==> src/rtl/cpu_defs.sv <==
// rtl/cpu_defs.sv - shared CPU datapath constants and width defaults
package cpu_defs;

   // Architectural register numbers with fixed meaning
   localparam logic [4:0] REG_ZERO = 5'd0;
   localparam logic [4:0] REG_RA   = 5'd31;

   // Datapath widths shared by the destination mux and the register file
   localparam int DW_DEF = 32;
   localparam int AW_DEF = 5;

endpackage

==> src/rtl/regfile_wdemux_if.sv <==
// rtl/regfile_wdemux_if.sv - register file write/read port bundle
interface regfile_wdemux_if
   import cpu_defs::*;
#(
   parameter int DW = DW_DEF,
   parameter int AW = AW_DEF
);

   logic              we;
   logic [AW-1:0]     wa;
   logic [DW-1:0]     wd;
   logic [AW-1:0]     ra1;
   logic [AW-1:0]     ra2;
   logic [DW-1:0]     rd1;
   logic [DW-1:0]     rd2;
   logic [2**AW-1:0]  wsel;

   // Datapath side: drives write-back and read addresses
   modport master (
      output we, wa, wd, ra1, ra2,
      input  rd1, rd2, wsel
   );

   // Register file side
   modport slave (
      input  we, wa, wd, ra1, ra2,
      output rd1, rd2, wsel
   );

endinterface

==> src/rtl/dec_onehot.sv <==
// rtl/dec_onehot.sv - enable-gated binary to one-hot decoder
module dec_onehot #(
   parameter int AW = 5
) (
   input  logic              en,
   input  logic [AW-1:0]     addr,
   output logic [2**AW-1:0]  onehot
);

   // Enable is tested before the address so an unknown address cannot leak through when idle
   always_comb begin
      onehot = '0;
      if (en) begin
         for (int i = 0; i < 2**AW; i++) begin
            onehot[i] = (addr == AW'(i));
         end
      end
   end

endmodule

==> src/rtl/regfile_wdemux.sv <==
// rtl/regfile_wdemux.sv - 2**AW x DW register file with one-hot write demux
module regfile_wdemux
   import cpu_defs::*;
#(
   parameter int DW     = DW_DEF,
   parameter int AW     = AW_DEF,
   parameter bit BYPASS = 1'b0
) (
   input  logic             clk,
   input  logic             clrn,
   regfile_wdemux_if.slave  bus
);

   localparam int NR = 2**AW;

   logic [NR-1:0] dec_raw;
   logic [NR-1:0] dec;
   logic [NR-1:0] wsel_q;
   logic [DW-1:0] regs [NR];

   dec_onehot #(.AW(AW)) u_dec (
      .en     (bus.we),
      .addr   (bus.wa),
      .onehot (dec_raw)
   );

   // Register 0 is never a write target, so its decode line is masked off
   assign dec = dec_raw & {{(NR-1){1'b1}}, 1'b0};

   // Steer write-back into the single decoded register; record the decode for trace
   always_ff @(posedge clk or negedge clrn) begin
      if (!clrn) begin
         for (int i = 0; i < NR; i++) begin
            regs[i] <= '0;
         end
         wsel_q <= '0;
      end else begin
         for (int i = 1; i < NR; i++) begin
            if (dec[i]) begin
               regs[i] <= bus.wd;
            end
         end
         wsel_q <= dec;
      end
   end

   assign bus.wsel = wsel_q;

   // Address 0 reads as zero; optional write-through forwards wd on an address match
   assign bus.rd1 = (bus.ra1 == AW'(REG_ZERO))                ? '0     :
                    (BYPASS && bus.we && (bus.wa == bus.ra1)) ? bus.wd :
                                                                regs[bus.ra1];

   assign bus.rd2 = (bus.ra2 == AW'(REG_ZERO))                ? '0     :
                    (BYPASS && bus.we && (bus.wa == bus.ra2)) ? bus.wd :
                                                                regs[bus.ra2];

endmodule

==> src/flat_wrapper.sv <==
// flat-port wrapper written by rule: the top's interface ports become plain ports
module regfile_wdemux_flat import cpu_defs::*;
#(
   parameter int DW     = DW_DEF,
   parameter int AW     = AW_DEF,
   parameter bit BYPASS = 1'b0
)
  (clk, clrn, bus_we, bus_wa, bus_wd, bus_ra1, bus_ra2, bus_rd1, bus_rd2, bus_wsel);
  regfile_wdemux_if #(.DW(DW), .AW(AW)) bus_i ();
  input  logic clk;
  input  logic clrn;
  input wire logic [$bits(bus_i.we)-1:0] bus_we;
  input wire logic [$bits(bus_i.wa)-1:0] bus_wa;
  input wire logic [$bits(bus_i.wd)-1:0] bus_wd;
  input wire logic [$bits(bus_i.ra1)-1:0] bus_ra1;
  input wire logic [$bits(bus_i.ra2)-1:0] bus_ra2;
  output wire logic [$bits(bus_i.rd1)-1:0] bus_rd1;
  output wire logic [$bits(bus_i.rd2)-1:0] bus_rd2;
  output wire logic [$bits(bus_i.wsel)-1:0] bus_wsel;
  assign bus_i.we = bus_we;
  assign bus_i.wa = bus_wa;
  assign bus_i.wd = bus_wd;
  assign bus_i.ra1 = bus_ra1;
  assign bus_i.ra2 = bus_ra2;
  assign bus_rd1 = bus_i.rd1;
  assign bus_rd2 = bus_i.rd2;
  assign bus_wsel = bus_i.wsel;
  regfile_wdemux #(.DW(DW), .AW(AW), .BYPASS(BYPASS)) u_core (.clk(clk), .clrn(clrn), .bus(bus_i));
endmodule
==> config.mk <==
export PLATFORM = ihp-sg13g2
export DESIGN_NAME = regfile_wdemux_flat
export DESIGN_NICKNAME = d
export VERILOG_FILES = /design/src/rtl/cpu_defs.sv /design/src/rtl/regfile_wdemux_if.sv /design/src/rtl/dec_onehot.sv /design/src/rtl/regfile_wdemux.sv /design/src/flat_wrapper.sv
export SDC_FILE = /design/constraint.sdc
export NUM_CORES = 2
export LEC_CHECK = 0
export BUFFER_PORTS_ARGS = -buffer_cell sg13g2_buf_2
export CAP_MARGIN = 15
export CORE_ASPECT_RATIO = 1.4
export CORE_MARGIN = 18
export CORE_UTILIZATION = 55
export DETAILED_ROUTE_END_ITERATION = 7
export PLACE_DENSITY = 0.74
export SYNTH_ARGS = -nofsm -noshare
export SYNTH_HDL_FRONTEND = slang
export SYNTH_HIERARCHICAL = 1
export SYNTH_SLANG_ARGS = --single-unit
==> constraint.sdc <==
create_clock -name clk -period 3 [get_ports clk]
set_input_delay 0.3 -clock clk [delete_from_list [all_inputs] [get_ports clk]]
set_output_delay 0.3 -clock clk [all_outputs]
set_load 0.01 [all_outputs]
; ---- Word-level counts from Yosys, hierarchy flattened
; Cells that the tools add are included.
[word_totals]
register_bits = 1023
inputBits = 50
output_inout_bits = 96
wordCells = 79
[classes]
n_lt_le_gt_ge = 2
eq_ne = 31
n_mux = 9
bitwise_logic = 2
reduce_logical = 3
[op_table]
columns = op, count
row1 = 32-bit binary-select mux with 5-bit select, 2
row2 = 32-bit two-way mux, 7
row3 = 5-bit == test (second input constant), 16
row4 = 5-bit by 4-bit == test with 1-bit output (second input constant), 8
row5 = 5-bit by 3-bit == test with 1-bit output (second input constant), 4
row6 = 5-bit zero test, 3
row7 = 6-bit greater-or-equal comparator (second input constant), 2
row8 = 5-bit NOT with 6-bit output, 2
row9 = 5-bit by 2-bit == test with 1-bit output (second input constant), 2
row10 = 5-bit by 1-bit == test with 1-bit output (second input constant), 1

; ---- Depth between registers and ports, before layout
[depth]
ltp_word = 5
mapped_depth = 9
depth_no_buf = 5

; ---- By module
; Netlist, hierarchy kept.
[modules_own_cells]
columns = module, n_inst, cells_per_inst, area_each_um2, seq_area_each_um2
row1 = regfile_wdemux, 1, 3589, 99219.6, 50115.5
row2 = dec_onehot, 1, 47, 544.3, 0.0

; ---- Worst setup path before layout
; Ideal clock, no wire load.
[synth_path]
kind = input-to-output
start = input bus_ra2[2]
end = output bus_rd2[0]
arrival_time_ns = 1.160
required_ns = 2.700
setup_slack_ns = 1.540
path_stages = 7
path_cell_list = buf_8 -> buf_16 -> buf_16 -> buf_8 -> mux4_1 -> mux2_1 -> mux4_1
[synth_via]
elab_chain_len = 5
elab_cells_between_ends = 6
[synth_rtl]
columns = element, line_no
row1 = start: declaration, flat_wrapper.sv:16  ; input wire logic [$bits(bus_i.ra2)-1:0] bus_ra2;
row2 = 5-bit NOT with 6-bit output (not written as such), regfile_wdemux.sv:56  ; regs[bus.ra2];
row3 = 32-bit binary-select mux with 5-bit select, regfile_wdemux.sv:56
row4 = 32-bit two-way mux (not written as such) (2 in series), regfile_wdemux.sv:56
row5 = 32-bit two-way mux (*), regfile_wdemux.sv:54  ; assign bus.rd2 = (bus.ra2 == AW'(REG_ZERO)) ? '0 :
row6 = end: declaration, flat_wrapper.sv:18  ; output wire logic [$bits(bus_i.rd2)-1:0] bus_rd2;
; Every way passes the cells marked *; elsewhere a longest branch is shown, timed or not. The select of a mux whose other input is x is not followed.

; ---- Worst setup path in the final report
[layout_path]
start = input bus_ra2[1]
end = output bus_rd2[14]
; Same word-level chain as after synthesis.

==> results.md <==
* Overall routing resource usage at 14.4%
* GP Congestion at 0.519
* Slew HR at 60.5%
* Drt wl/cell at 56.1 um
* Synth-to-Final Area Change at 10.3%
* CTS tree: built
* DR DRC count at 0
* Final hold vios at 0
* CTS hold repair buffers at 2
* Clk sinks at 1,023
* RSZ-0062 raised after global routing: false
* Post-layout net count at 4,371
* Routed WL at 242,000 um
* Vias at 36,500
* Syn Area/Cell at 27.4 um^2
* LEAKAGE at 5330 nW
* Setup CP Type: input pin to output port
* Via/cell ratio at 8.44
* Core Box Area at 181,000 um^2
* Initial antenna violation count at 5
* CTS Buffer Depth at 4
* PD cells at 376 nW/um^2
* Synthesized area at 99,800 um^2
* Total power at 41.3 mW
* Max-fanout violation count at 2
* Root Driver: buf_16
* Failing checks: fanout limit
* Num CTS Buffers at 177
* Number of global-route vias before repair at 36,900
* Metal3 Routed Length at 105,000 um
* Post-Route Skew at 0 ps
* Max Cap Violations at 0
* Crit-path max FO at 8
* Routed length on Metal2 at 123,000 um
* Die height at 540 um
* Largest net degree at the start of global routing at 17
* Fin crit share at 83.4%
* Critical Path End Type: output port
* Status: complete, but fails checks
* Post-CTS sizing at 0
* Port bufs at 144
* Global route overflow at 0
* Post-route minimum period at 2500 ps
* H-tree Lvls at 5
* Clock edge transition at the registers on the reported setup and hold paths at 20 ps
* Net count after synthesis at 3,685
* Post-CTS Setup Inserts at 0
* Finish-stage setup viols at 0
* Ys Warns at 5
* Layout cell share with drive strength beyond 1 at 11.3%
* IR Drop Worst-Case VDD at 6920 uV
* ANT nets after route at 0
* Initial Utilization at 55.2%
* Initial drt markers at 2,817
* Slew Viols, Final at 0
* Worst slew pin tran at 991 ps
* Metal4 wire length at 13,600 um
* CP Launch Type: input pin
* Core Rows at 133
* First-pass GRT wire length at 340,000 um
* Dpl hpwl at 182,000 um
* Setup TNS at 0 ps
* I/O pin total at 146
* DRT Pass-1 Iters at 5
* Tap cells at 0
* Hold crit path type: input pin to register
* Critical path arrival at 2200 ps
* Worst EP required at 2700 ps
* Clk Latency, worst-skew pair at 420 ps
* Die Wd at 396 um
* Syn Inst Count at 3,635
* Peak Freq at 400 MHz
* Die footprint at 214,000 um^2
-- routing by layer --
layer	vias to the layer above	share of wire, %	GRT usage [%]
Metal5	-	0.071	0
Metal4	21	5.6	0.926
Metal3	1427	44	22.6
Metal2	18400	51	35.3
Metal1	16700	-	-
-- flip-flops by register name, indices dropped and copies added (netlist names) --
register         flops
u_core/bus.wsel     31
u_core/regs        992
-- cell type report --
type                            instances  area, um^2
Sequential cell                      1023       50100
Inverter                               16        88.9
Fill cell                            8083       70700
Tie cell                                1        7.26
Clock inverter                          1        5.44
Clock buffer                          177        8030
Timing Repair Buffer                  972        7910
Multi-Input combinational cell       2130       43900
Antenna cell                            4        21.8
-- power breakdown --
part / total (mW) / internal [mW] / switching (mW)
logic: 5.20 / 3.19 / 2.01
registers: 23.2 / 21.8 / 1.39
clock network: 12.9 / 8.59 / 4.31
-- through the flow --
stage                     hold WS (ps)  instances  utilization (%)  setup slack [ps]  cell area [um^2]
after floorplan                    307       3635                -              1540             99800
after global placement             317       4135             56.4               409            102000
after detailed placement           321       4135             56.4               437            102000
after CTS                         12.0       4315             60.8               428            110000
after global routing              8.69       4320             60.9               344            110000
final                             98.4       4324             60.9               498            110000
-- layout by cell type (no fill, tap or decap), types with 38 or more instances in the layout --
cell and n:
mux2_1 1162, dfrbpq_1 1023, buf_1 670, mux4_1 460
buf_2 265, buf_16 177, a22oi_1 118, a221oi_1 83
a21oi_1 53, nor2b_1 38
-- critical path, cell delays in order --
cell	delay, ps
buf_2	170
buf_2	180
buf_1	260
buf_4	230
buf_2	180
buf_1	180
mux2_1	190
a221oi_1	160
a221oi_1	110
a21o_1	140
buf_2	90
-- path summary, 6_finish.rpt --
kind	start	to	slack, ps	depth (start not counted)
setup / recovery	bus_ra2[1]	bus_rd2[14]	500	11
hold / removal	bus_wd[21]	u_core/regs[405]	100	2
setup reg to reg	u_core/regs[308]	u_core/regs[308]	2510	1
hold reg to reg	u_core/regs[711]	u_core/regs[711]	330	1
max in group asynchronous	clrn	u_core/regs[291]	1780	6
min in group asynchronous	clrn	u_core/regs[402]	190	1
Power figures use the tool's default switching activity.
